`config.mk`:
```
export PLATFORM = ihp-sg13g2
export DESIGN_NAME = ram_stream_loader
export DESIGN_NICKNAME = d
export VERILOG_FILES = /design/src/rtl/ram_stream_loader.sv
export SDC_FILE = /design/constraint.sdc
export NUM_CORES = 1
export LEC_CHECK = 0
export ABC_AREA = 1
export BUFFER_PORTS_ARGS = -buffer_cell sg13g2_buf_2
export CAP_MARGIN = 20
export CELL_PAD_IN_SITES_DETAIL_PLACEMENT = 0
export CELL_PAD_IN_SITES_GLOBAL_PLACEMENT = 1
export CORE_AREA = 35 35 98 101
export DETAILED_ROUTE_END_ITERATION = 12
export DIE_AREA = 0 0 133 136
export PLACE_DENSITY = 0.56
export SLEW_MARGIN = 15
export SYNTH_ARGS = -nofsm -noshare
export SYNTH_HDL_FRONTEND = slang
export SYNTH_SLANG_ARGS = --single-unit
```
`constraint.sdc`:
```
create_clock -name clk -period 2.1 [get_ports clk]
set_input_delay 0.21 -clock clk [delete_from_list [all_inputs] [get_ports clk]]
set_output_delay 0.21 -clock clk [all_outputs]
set_load 0.02 [all_outputs]
```
`src/rtl/ram_stream_loader.sv`:
```
// Streams D-bit words into a 2^A-deep async RAM and can stream them back out; optional read-back built under READBACK_EN.
// Latency: accepted input word written on the same clock edge; read-back data is combinational from the current address.
// Backpressure: in_ready is high for the whole load; read-back advances only on out_valid && out_ready.
module ram_stream_loader #(
    parameter int A = 5,
    parameter int D = 4
) (
    input  logic         clk,
    input  logic         reset,
    input  logic         start_load,
    input  logic         start_dump,
    input  logic         in_valid,
    output logic         in_ready,
    input  logic [D-1:0] in_data,
    output logic [A-1:0] ram_addr,
    output logic [D-1:0] ram_din,
    output logic         ram_we,
    input  logic [D-1:0] ram_dout,
    output logic         out_valid,
    input  logic         out_ready,
    output logic [D-1:0] out_data,
    output logic         busy,
    output logic         load_done
);

    typedef enum logic [1:0] {
        IDLE = 2'd0,
        LOAD = 2'd1,
        DUMP = 2'd2
    } state_t;

    localparam logic [A-1:0] LAST_ADDR = '1;

    state_t         state_q, state_d;
    logic [A-1:0]   addr_q, addr_d;
    logic           load_done_q, load_done_d;

`ifndef READBACK_EN
    logic unused_rdback;
    assign unused_rdback = ^{ram_dout, out_ready, start_dump};
`endif

    always_ff @(posedge clk) begin
        if (reset) begin
            state_q     <= IDLE;
            addr_q      <= '0;
            load_done_q <= 1'b0;
        end else begin
            state_q     <= state_d;
            addr_q      <= addr_d;
            load_done_q <= load_done_d;
        end
    end

    always_comb begin
        state_d     = state_q;
        addr_d      = addr_q;
        load_done_d = load_done_q;
        in_ready    = 1'b0;
        ram_we      = 1'b0;
        out_valid   = 1'b0;
        out_data    = '0;
        busy        = 1'b0;

        case (state_q)
            IDLE: begin
                if (start_load) begin
                    state_d     = LOAD;
                    addr_d      = '0;
                    load_done_d = 1'b0;
                end
`ifdef READBACK_EN
                else if (start_dump) begin
                    state_d = DUMP;
                    addr_d  = '0;
                end
`endif
            end
            LOAD: begin
                in_ready = 1'b1;
                busy     = 1'b1;
                ram_we   = in_valid;
                if (in_valid) begin
                    if (addr_q == LAST_ADDR) begin
                        state_d     = IDLE;
                        addr_d      = '0;
                        load_done_d = 1'b1;
                    end else begin
                        addr_d = addr_q + 1'b1;
                    end
                end
            end
`ifdef READBACK_EN
            DUMP: begin
                out_valid = 1'b1;
                busy      = 1'b1;
                out_data  = ram_dout;
                if (out_ready) begin
                    if (addr_q == LAST_ADDR) begin
                        state_d = IDLE;
                        addr_d  = '0;
                    end else begin
                        addr_d = addr_q + 1'b1;
                    end
                end
            end
`endif
            default: state_d = IDLE;
        endcase

        // Reset cycle must not write or handshake, whatever state is being aborted.
        if (reset) begin
            in_ready  = 1'b0;
            ram_we    = 1'b0;
            out_valid = 1'b0;
            out_data  = '0;
            busy      = 1'b0;
        end
    end

    assign ram_addr  = addr_q;
    assign ram_din   = in_data;
    assign load_done = load_done_q;

endmodule

```
# Word-level counts from Yosys, hierarchy flattened
# Cells that the tools add are included.
# op_classes
add_sub_neg	1
eq_ne	5
n_mux	16
reduce_logical	5
# ops
op	n
$mux 5	3
$pmux 5 s2	1
$mux 1	7
$mux 2	3
$ne 2x2->1 const B	3
$reduce_and 3->1	2
$add 5x1->5 const B	1
$eq 5x5->1 const B	1
$pmux 2 s2	1
$reduce_and 4->1	1
$eq 2x1->1 const B	1
$logic_not 2->1	1
$pmux 1 s2	1
$reduce_bool 2->1	1
# word_totals
ff_bits	8
input_bits	14
wordCells	30

# Logic depth before layout (Yosys ltp)
# Gate-level depths: netlist of the first run.
# logic_depth
depth_word	4
ltp_mapped	8
depth_no_buf	8

# Worst setup path before layout of the first run
# Ideal clock, no wire load.
# synth_path
kind	register to output
from	register state_q[0]
to	output port in_ready
t_arrival_ps	605
required_ps	1890
setup_slack_ps	1285
stages_incl_launch_ff	4
path_cell_list	dfrbpq_1 -> inv_4 -> nor2_1 -> buf_1
# synth_via
elab_chain_len	3
# synth_lines
element	line	text
start, declared	34	state_t state_q, state_d;
start signal, assigned	49	state_q <= state_d;
$eq 2x1->1	n/a	
$mux 1 (2 in a row)	n/a	
end, declared	13	output logic in_ready,
# No other way between the ends.

# Worst setup path after layout of the first run
# layout_path
from	register state_q[0]
to	output port ram_we
# layout_via
elab_chain_len	3
# layout_lines
element	line	text
$eq 2x1->1	65	case (state_q)
$mux 1	65	
$mux 1	112	if (reset) begin
end, declared	17	output logic ram_we,
# No other way between the ends.

==> results.ini, run 1 <==
[clock_network]
cts_tree = done
clock_sinks = 7
hold_buffers = 0
cts.clk_slew.worst_paths_ns = 0.05
postCtsSetupBuffers = 0
cts.root.buffer_cell = buf_2
post_cts_resized = 0
insertion_delay_ns = 0.15
htree_levels = 1
clock_path_buffers = 2
numCtsBuffers = 3

[worst_setup_path]
end_kind = output pin
r2r_cells = 6
critPathLaunch = state_q[0]
path_class = reg2out
cp_slowest_cell = dfrbpq_1
r2r_end = load_done
critPathArrivalTime_ns = 0.71
worstPathCellList = nand2_2, nor2_1, buf_2
max_stage_delay_ns = 0.25
required_ns = 1.89
cp_max_fo = 4
r2r_start = state_q[0]
start_kind = flip-flop
r2r_slack_ns = 1.28

[timing]
fin_skew_ns = 0.00423
rsz0062_at_grt = false
fin_setup_tns_ns = 0
period_share_pct = 43.9
slew_viol_final = 0
drv_fanout = 0
max_slew_margin_pct = 95.2
setup_viol = 0
fin_crit_ns = 0.922
fmax_ghz = 1.08
hold_viol = 0
tightest_slew_ns = 0.120

[floorplan]
initial_core_util_pct = 20.2
chipWidth_um = 133
io_pins = 32
core_area_mm2 = 0.00380
dieHeight_um = 136
std_cell_rows = 16
dieArea_mm2 = 0.0181
tapCellCount = 0

[final_layout]
antenna_cells = 0
fill_cells = 279
final_cell_mix = 15 x buf_2, 7 x nand2_2, 7 x dfrbpq_1, 7 x tiehi
layout-drive-gt1-share_pct = 38.4
areaGrowthSynthToFinish_pct = 18.4
layout_commonest_cell = buf_2
finalNetCount = 88

[drt]
finalWirelength_um = 1620
vias = 314
wl_metal3_um = 753
wl_per_cell_um = 22.2
drc = 0
drt-pass1-iter-count = 2
viasPerCell = 4.30
wl_metal2_um = 863
drt_iter0_markers = 18
ant_nets = 0
wl_metal4_um = 2

[hold_path]
hold_class = in2reg
whs_path_depth = 4
hold_path_end = ram_addr[4]
hold_start = reset

[global_routing]
first_global_vias = 342
grt_antenna_before_repair = 0
track_usage_pct = 1.32
grt_start_max_net_pins = 6
grt_pass1_wl_um = 2400
overflow = 0

[yosys]
yosysWarnings = 1
avgSynthCellArea_um2 = 13.5
synth-seq-cells = 7
ys_seq_area_share_pct = 44.7
synth_top_cell_area_share_pct = 44.7
netlist_instances = 57
synth_cell_types = 17
synth_area_leaders = dfrbpq_1 45%, nand2_2 9.9%, buf_1 9.5%
synth_area_um2 = 767
synth_top_area_cell = dfrbpq_1

[power]
peakVddDrop_mv = 1.47
power_density_mw_per_mm2 = 315
p_leak_nw = 182
power_mw = 0.287

[placed_design]
gp_congestion = 0.477
dp_hpwl_um = 1440
io_buffers = 12

[flow_run]
cap_violations = 0

[outcome]
status = finished, final reports clean

-- worst max-delay path: cells and delay by family, from the launching register on --
kind | cells | cell delay [ns]
buffers and inverters | 1 | 0.13
DFF | 1 | 0.25
and+or+nand+nor | 2 | 0.18
-- sequential cells by signal (all words and copies together), names as in the netlist --
name       flops
state_q        1
load_done      1
ram_addr       5
-- Yosys cell counts --
library cell / number
nand3_1: 1
nor2_2: 2
nand2b_1: 1
tiehi: 1
inv_1: 5
nor2b_2: 2
nor2_1: 6
tielo: 1
a21oi_2: 1
a21oi_1: 4
o21ai_1: 1
dfrbpq_1: 7
nand2_1: 5
nor3_1: 2
inv_4: 1
buf_1: 10
nand2_2: 7
-- worst max-delay path by stage --
stage | end | cells past startpoint
floorplan | in_ready | 3
global placement | load_done | 7
detailed placement | load_done | 7
CTS | ram_we | 3
global route | ram_we | 3
finish | ram_we | 3
-- where the power goes --
| part | total, mW | switching, mW | internal, mW |
|---|---|---|---|
| clock network | 0.0599 | 0.0301 | 0.0296 |
| logic | 0.0357 | 0.0248 | 0.0109 |
| registers | 0.191 | 0.00410 | 0.187 |
| total | 0.287 | 0.0590 | 0.227 |
-- routing by layer --
layer   track usage (%)  vias to the layer above  share of wire [%]
Metal3             2.31                        2                 47
Metal4           0.0507                        0               0.12
Metal1                -                      189                  -
Metal2             3.02                      123                 53
Metal5                0                        -                  0
-- stage by stage --
step / cell area, um^2 / hold slack [ns] / setup WS, ns / std cells / utilization [%]
floorplan: 840 / 0.330 / 1.28 / 67 / -
global placement: 876 / 0.292 / 1.27 / 69 / 23.0
detailed placement: 876 / 0.297 / 1.28 / 69 / 23.0
CTS: 909 / 0.279 / 1.16 / 73 / 23.9
global route: 909 / 0.278 / 1.07 / 73 / 23.9
finish: 909 / 0.283 / 1.18 / 73 / 23.9
-- kinds of logic (layout without fill, tap and decap cells) --
kind of cell | Yosys count | after routing | synth area share (%)
AO/OA/AOI/OAI | 6 | 6 | 7.80
buffers and inverters | 16 | 22 | 14.4
flip-flops | 7 | 7 | 44.7
other | 2 | 12 | 1.89
AND/OR/NAND/NOR | 26 | 26 | 31.2
-- cell type report --
class / count / area (um^2) / share of cell area [%]
inverter: 6 / 38.1 / 4.19
sequential: 7 / 343 / 37.7
clock buffer: 3 / 27.2 / 2.99
multi-input combinational: 32 / 299 / 32.9
tie: 12 / 87.1 / 9.58
clock inverter: 1 / 5.44 / 0.599
timing repair buffer: 12 / 109 / 12.0
(Power assumes the default switching activity.)
==> inputs of run 2 (changes only) <==
==> constraint.sdc (replaced) <==
create_clock -name clk -period 0.9 [get_ports clk]
set_input_delay 0.09 -clock clk [delete_from_list [all_inputs] [get_ports clk]]
set_output_delay 0.09 -clock clk [all_outputs]
set_load 0.02 [all_outputs]
==> run 2 against run 1 <==
- total power rose by 130%
- clock power rose by 130%
- via count rose by 5.1%
- count of clock-buffer cells in the layout did not move
- die area did not move
- non-clock buffer count rose by 2
- largest power group unchanged
==> results.ini, run 2 (synthesized netlist as in run 1, its figures left out) <==
[drt]
vias = 330  ; was 314
wl_metal4_um = 2  ; unchanged
wl_metal3_um = 780  ; was 753 um
finalWirelength_um = 1610  ; was 1620 um
ant_nets = 0  ; unchanged
wl_per_cell_um = 21.5  ; was 22.2 um
wl_metal2_um = 830  ; was 863 um
drt_iter0_markers = 5  ; was 18
drt-pass1-iter-count = 2  ; unchanged
drc = 0  ; unchanged
viasPerCell = 4.40  ; was 4.30

[clock_network]
cts.root.buffer_cell = buf_2  ; unchanged
htree_levels = 1  ; unchanged
cts_tree = done  ; unchanged
insertion_delay_ns = 0.15  ; about the same
clock_path_buffers = 2  ; unchanged
clock_sinks = 7  ; unchanged
numCtsBuffers = 3  ; unchanged
hold_buffers = 0  ; unchanged
cts.clk_slew.worst_paths_ns = 0.05  ; about the same

[timing]
fin_skew_ns = 0.00337  ; was 0.00423 ns
tightest_slew_ns = 0.107  ; was 0.120 ns
fin_crit_ns = 0.760
slew_viol_final = 0  ; unchanged
whs_ns = 0.163  ; was 0.283 ns
setup_ws_ns = 0.140  ; was 1.18 ns
hold_viol = 0  ; unchanged
max_slew_margin_pct = 95.8  ; was 95.2%
drv_fanout = 0  ; unchanged
period_share_pct = 84.5
fmax_ghz = 1.32
fin_setup_tns_ns = 0  ; unchanged
rsz0062_at_grt = false  ; unchanged
setup_viol = 0  ; unchanged

[final_layout]
fin_util_pct = 24.3  ; was 23.9%
fin_area_um2 = 925  ; was 909 um^2
largest_reg_flops = 5  ; unchanged
antenna_cells = 0  ; unchanged
layout_commonest_cell = buf_2  ; unchanged
final_cell_mix = 15 x buf_2, 7 x nand2_2, 7 x tiehi  ; was 15 x buf_2, 7 x nand2_2, 7 x dfrbpq_1, 7 x tiehi
areaGrowthSynthToFinish_pct = 20.6  ; was 18.4%
layout-drive-gt1-share_pct = 38.7  ; was 38.4%
layout.cells.non_filler = 75  ; was 73
finalNetCount = 90  ; was 88

[power]
switching_share_pct = 20.3  ; was 20.6%
combinationalPowerShare_pct = 13.0  ; was 12.5%
power_density_mw_per_mm2 = 725  ; was 315 mW/mm^2
switchingPower_mw = 0.136  ; was 0.0590 mW
p_int_mw = 0.535  ; was 0.227 mW
p_seq_share_pct = 66.4  ; was 66.7%
power_mw = 0.671  ; was 0.287 mW
p_leak_nw = 180  ; was 182 nW
clkPwrFrac_pct = 20.6  ; was 20.9%
peakVddDrop_mv = 3.06  ; was 1.47 mV

[floorplan]
io_pins = 32  ; unchanged
initial_core_util_pct = 20.2  ; unchanged
std_cell_rows = 16  ; unchanged
tapCellCount = 0  ; unchanged
core_area_mm2 = 0.00380  ; unchanged
chipWidth_um = 133  ; unchanged
dieHeight_um = 136  ; unchanged
dieArea_mm2 = 0.0181  ; unchanged

[worst_setup_path]
critPathArrivalTime_ns = 0.78  ; was 0.71 ns
cp_max_fo = 4  ; unchanged
path_delay_family = simple AND/OR/NAND/NOR gates  ; was flip-flops
required_ns = 0.92  ; was 1.89 ns
start_kind = flip-flop  ; unchanged
crit_top_cell = inv_1
critPathBufInv = 3  ; was 1
max_stage_delay_ns = 0.22  ; was 0.25 ns
path_class = reg2reg  ; was reg2out
worstPathCellList = inv_4, nand2_2, inv_1, nor2_2, inv_1, nor3_1  ; was nand2_2, nor2_1, buf_2
end_kind = flip-flop  ; was output pin
cp_slowest_cell = dfrbpq_2  ; was dfrbpq_1

[global_routing]
first_global_vias = 358  ; was 342
overflow = 0  ; unchanged
grt_start_max_net_pins = 5  ; was 6
grt_pass1_wl_um = 2370  ; was 2400 um
track_usage_pct = 1.31  ; was 1.32%
grt_antenna_before_repair = 0  ; unchanged

[placed_design]
io_buffers = 12  ; unchanged
pre_cts_slack_ns = 0.104  ; was 1.28 ns
placed_cells = 71  ; was 69
dp_hpwl_um = 1460  ; was 1440 um
gp_congestion = 0.477  ; unchanged
dpl_cell_area_um2 = 891  ; was 876 um^2

[hold_path]
hold_class = in2reg  ; unchanged

[outcome]
status = finished, final reports clean  ; unchanged

[flow_run]
cap_violations = 0  ; unchanged

==> run 2: power groups by stage <==
stage / clock, mW / combinational [mW] / sequential, mW
2_1_floorplan: 0 / 0.0651 / 0.455
3_3_place_gp: 0 / 0.0882 / 0.450
3_5_place_dp: 0 / 0.0872 / 0.450
4_1_cts: 0.144 / 0.0877 / 0.444
5_1_grt: 0.156 / 0.0993 / 0.446
6_report: 0.138 / 0.0874 / 0.446
==> run 2: worst register-to-register path: stages (launching register included) <==
cell      delay, ns
dfrbpq_2       0.22
inv_4          0.03
nand2_2        0.04
inv_1          0.06
nor2_2         0.09
inv_1          0.09
nor3_1         0.10
==> run 2: worst paths after layout <==
check                                 start     endpoint  slack (ns)  cells after the start
worst min-delay path                  reset  ram_addr[4]        0.16                      4
worst max register to register   state_q[0]  ram_addr[2]        0.14                      6
worst max-delay path             state_q[0]  ram_addr[2]        0.14                      6
worst min register to register  ram_addr[2]  ram_addr[2]        0.30                      2
==> run 2: layout make-up <==
type / instances / area [um^2]
Clock buffer: 3 / 27.2
Timing Repair Buffer: 14 / 123
Inverter: 6 / 38.1
Tie cell: 12 / 87.1
Sequential cell: 7 / 345
Fill cell: 284 / 2880
Clock inverter: 1 / 5.44
Multi-Input combinational cell: 32 / 299
==> run 2: what timing repair did <==
action                                  4_1_cts  5_1_grt
endpoints found under the setup margin        0        1
gates resized for setup                       0        1
endpoints found under the hold margin         0        0
setup buffers                                 0        0
==> run 2: routing by layer <==
layer | GRT usage [%] | vias to the layer above | part of all wire (%)
Metal5 | 0 | - | 0
Metal4 | 0.0507 | 0 | 0.12
Metal3 | 2.48 | 2 | 48
Metal2 | 2.74 | 134 | 51
Metal1 | - | 194 | -
==> inputs of run 3 (changes only) <==
==> constraint.sdc (replaced) <==
create_clock -name clk -period 0.8 [get_ports clk]
set_input_delay 0.08 -clock clk [delete_from_list [all_inputs] [get_ports clk]]
set_output_delay 0.08 -clock clk [all_outputs]
set_load 0.02 [all_outputs]
==> run 3 against run 2 <==
- largest cell class unchanged
- combinational power increased by 33%
- clock power grew 17%
- count of clock-buffer cells in the layout unchanged
==> results.ini, run 3 (synthesized netlist as in run 1, its figures left out) <==
[drt]
drt-pass1-iter-count = 4  ; was 2
drt_iter0_markers = 8  ; was 5
viasPerCell = 4.13  ; was 4.40
vias = 339  ; was 330
drc = 0  ; unchanged
ant_nets = 0  ; unchanged
wl_metal3_um = 764  ; was 780 um
wl_per_cell_um = 21.1  ; was 21.5 um
wl_metal2_um = 962  ; was 830 um
wl_metal4_um = 2  ; unchanged
finalWirelength_um = 1730  ; was 1610 um

[timing]
fin_skew_ns = 0.00260  ; was 0.00337 ns
slew_viol_final = 0  ; unchanged
setup_viol = 0  ; unchanged
hold_viol = 0  ; unchanged
max_slew_margin_pct = 95.5  ; was 95.8%
setup_ws_ns = 0.0310  ; was 0.140 ns
fin_crit_ns = 0.769
fin_setup_tns_ns = 0  ; unchanged
rsz0062_at_grt = true  ; was false
period_share_pct = 96.1
tightest_slew_ns = 0.113  ; was 0.107 ns
fmax_ghz = 1.30
drv_fanout = 0  ; unchanged

[floorplan]
std_cell_rows = 16  ; unchanged
dieArea_mm2 = 0.0181  ; unchanged
dieHeight_um = 136  ; unchanged
io_pins = 32  ; unchanged
initial_core_util_pct = 20.2  ; unchanged
core_area_mm2 = 0.00380  ; unchanged
tapCellCount = 0  ; unchanged
chipWidth_um = 133  ; unchanged

[worst_setup_path]
end_kind = output pin  ; was flip-flop
path_class = reg2out  ; was reg2reg
critPathLaunch = state_q[0]  ; unchanged
cp_max_fo = 3  ; was 4
required_ns = 0.72  ; was 0.92 ns
critPathArrivalTime_ns = 0.69  ; was 0.78 ns
start_kind = flip-flop  ; unchanged
r2r_start = state_q[0]  ; unchanged

[power]
peakVddDrop_mv = 2.66  ; was 3.06 mV
p_leak_nw = 175  ; was 180 nW
power_mw = 0.778  ; was 0.671 mW
power_density_mw_per_mm2 = 777  ; was 725 mW/mm^2

[clock_network]
clock_sinks = 7  ; unchanged
htree_levels = 1  ; unchanged
cts_tree = done  ; unchanged
numCtsBuffers = 3  ; unchanged
cts.root.buffer_cell = buf_2  ; unchanged
insertion_delay_ns = 0.15  ; about the same
cts.clk_slew.worst_paths_ns = 0.05  ; about the same
clock_path_buffers = 2  ; unchanged
hold_buffers = 0  ; unchanged

[placed_design]
dpl_cell_area_um2 = 929  ; was 891 um^2
dp_hpwl_um = 1540  ; was 1460 um
pre_cts_slack_ns = 0.0438  ; was 0.104 ns
io_buffers = 12  ; unchanged
gp_congestion = 0.477  ; unchanged
placed_cells = 76  ; was 71

[global_routing]
first_global_vias = 378  ; was 358
track_usage_pct = 1.44  ; was 1.31%
overflow = 0  ; unchanged
grt_pass1_wl_um = 2600  ; was 2370 um
grt_antenna_before_repair = 0  ; unchanged
grt_start_max_net_pins = 5  ; unchanged

[final_layout]
areaGrowthSynthToFinish_pct = 30.5  ; was 20.6%
finalNetCount = 97  ; was 90
layout.cells.non_filler = 82  ; was 75
final_cell_mix = 16 x buf_2, 7 x nand2_2, 7 x tiehi, 7 x buf_1  ; was 15 x buf_2, 7 x nand2_2, 7 x tiehi
antenna_cells = 0  ; unchanged
layout-drive-gt1-share_pct = 41.5  ; was 38.7%
fin_area_mm2 = 0.00100  ; was 925 um^2
largest_reg_flops = 5  ; unchanged
layout_commonest_cell = buf_2  ; unchanged

[flow_run]
cap_violations = 0  ; unchanged

[outcome]
status = finished, final reports clean  ; unchanged

[hold_path]
hold_start = in_data[0]  ; was reset
hold_class = in2out  ; was in2reg

## run 3: cell types whose count changed in the layout (fill, tap and decap cells not counted)
cell,previous run,this run
inv_2,0,1
nor2_1,6,5
buf_2,15,16
dfrbpq_2,1,2
buf_1,2,7
dfrbpq_1,6,5
nor2_2,2,3
buf_8,0,1
inv_1,6,5
## run 3: path summary, 6_finish.rpt
| kind | to | slack (ns) | depth (start not counted) |
|---|---|---|---|
| min | ram_din[0] | 0.16 | 0 |
| max reg2reg | ram_addr[0] | 0.06 | 6 |
| max | ram_we | 0.03 | 4 |
| min reg2reg | ram_addr[2] | 0.30 | 2 |
## run 3: metrics by stage
stage / utilization (%) / hold slack, ns
2_1_floorplan: - / 0.200
3_3_place_gp: 24.4 / 0.160
3_5_place_dp: 24.4 / 0.160
4_1_cts: 25.4 / 0.149
5_1_grt: 26.3 / 0.160
6_report: 26.3 / 0.160
## run 3: layout make-up
class	instances	area, um^2
clock inverters	1	5.44
flip-flops and latches	7	347
multi-input cells	32	303
tie cells	12	87.1
clock buffers	3	27.2
fillers	288	2800
repair buffers	21	192
inverters	6	39.9
## run 3: worst max-delay path, cell delays in order, from the launching register on
cell	delay, ns
dfrbpq_2	0.21
nand2_2	0.07
buf_2	0.08
nor2_2	0.08
buf_8	0.09
## run 3: metal layers
| metal | GRT usage, % | vias up | part of all wire (%) |
|---|---|---|---|
| Metal1 | - | 209 | - |
| Metal2 | 3.22 | 128 | 56 |
| Metal3 | 2.56 | 2 | 44 |
| Metal4 | 0.0507 | 0 | 0.12 |
| Metal5 | 0 | - | 0 |
## run 3: where the power goes
group | internal (mW) | switching, mW
sequential | 0.493 | 0.00772
combinational | 0.0435 | 0.0726
clock | 0.0778 | 0.0835
## run 3: timing repair
item | 4_1_cts | 5_1_grt
setup buffers | 0 | 2
gates resized for setup | 2 | 4
endpoints found under the setup margin | 1 | 5
pin swaps | 0 | 2
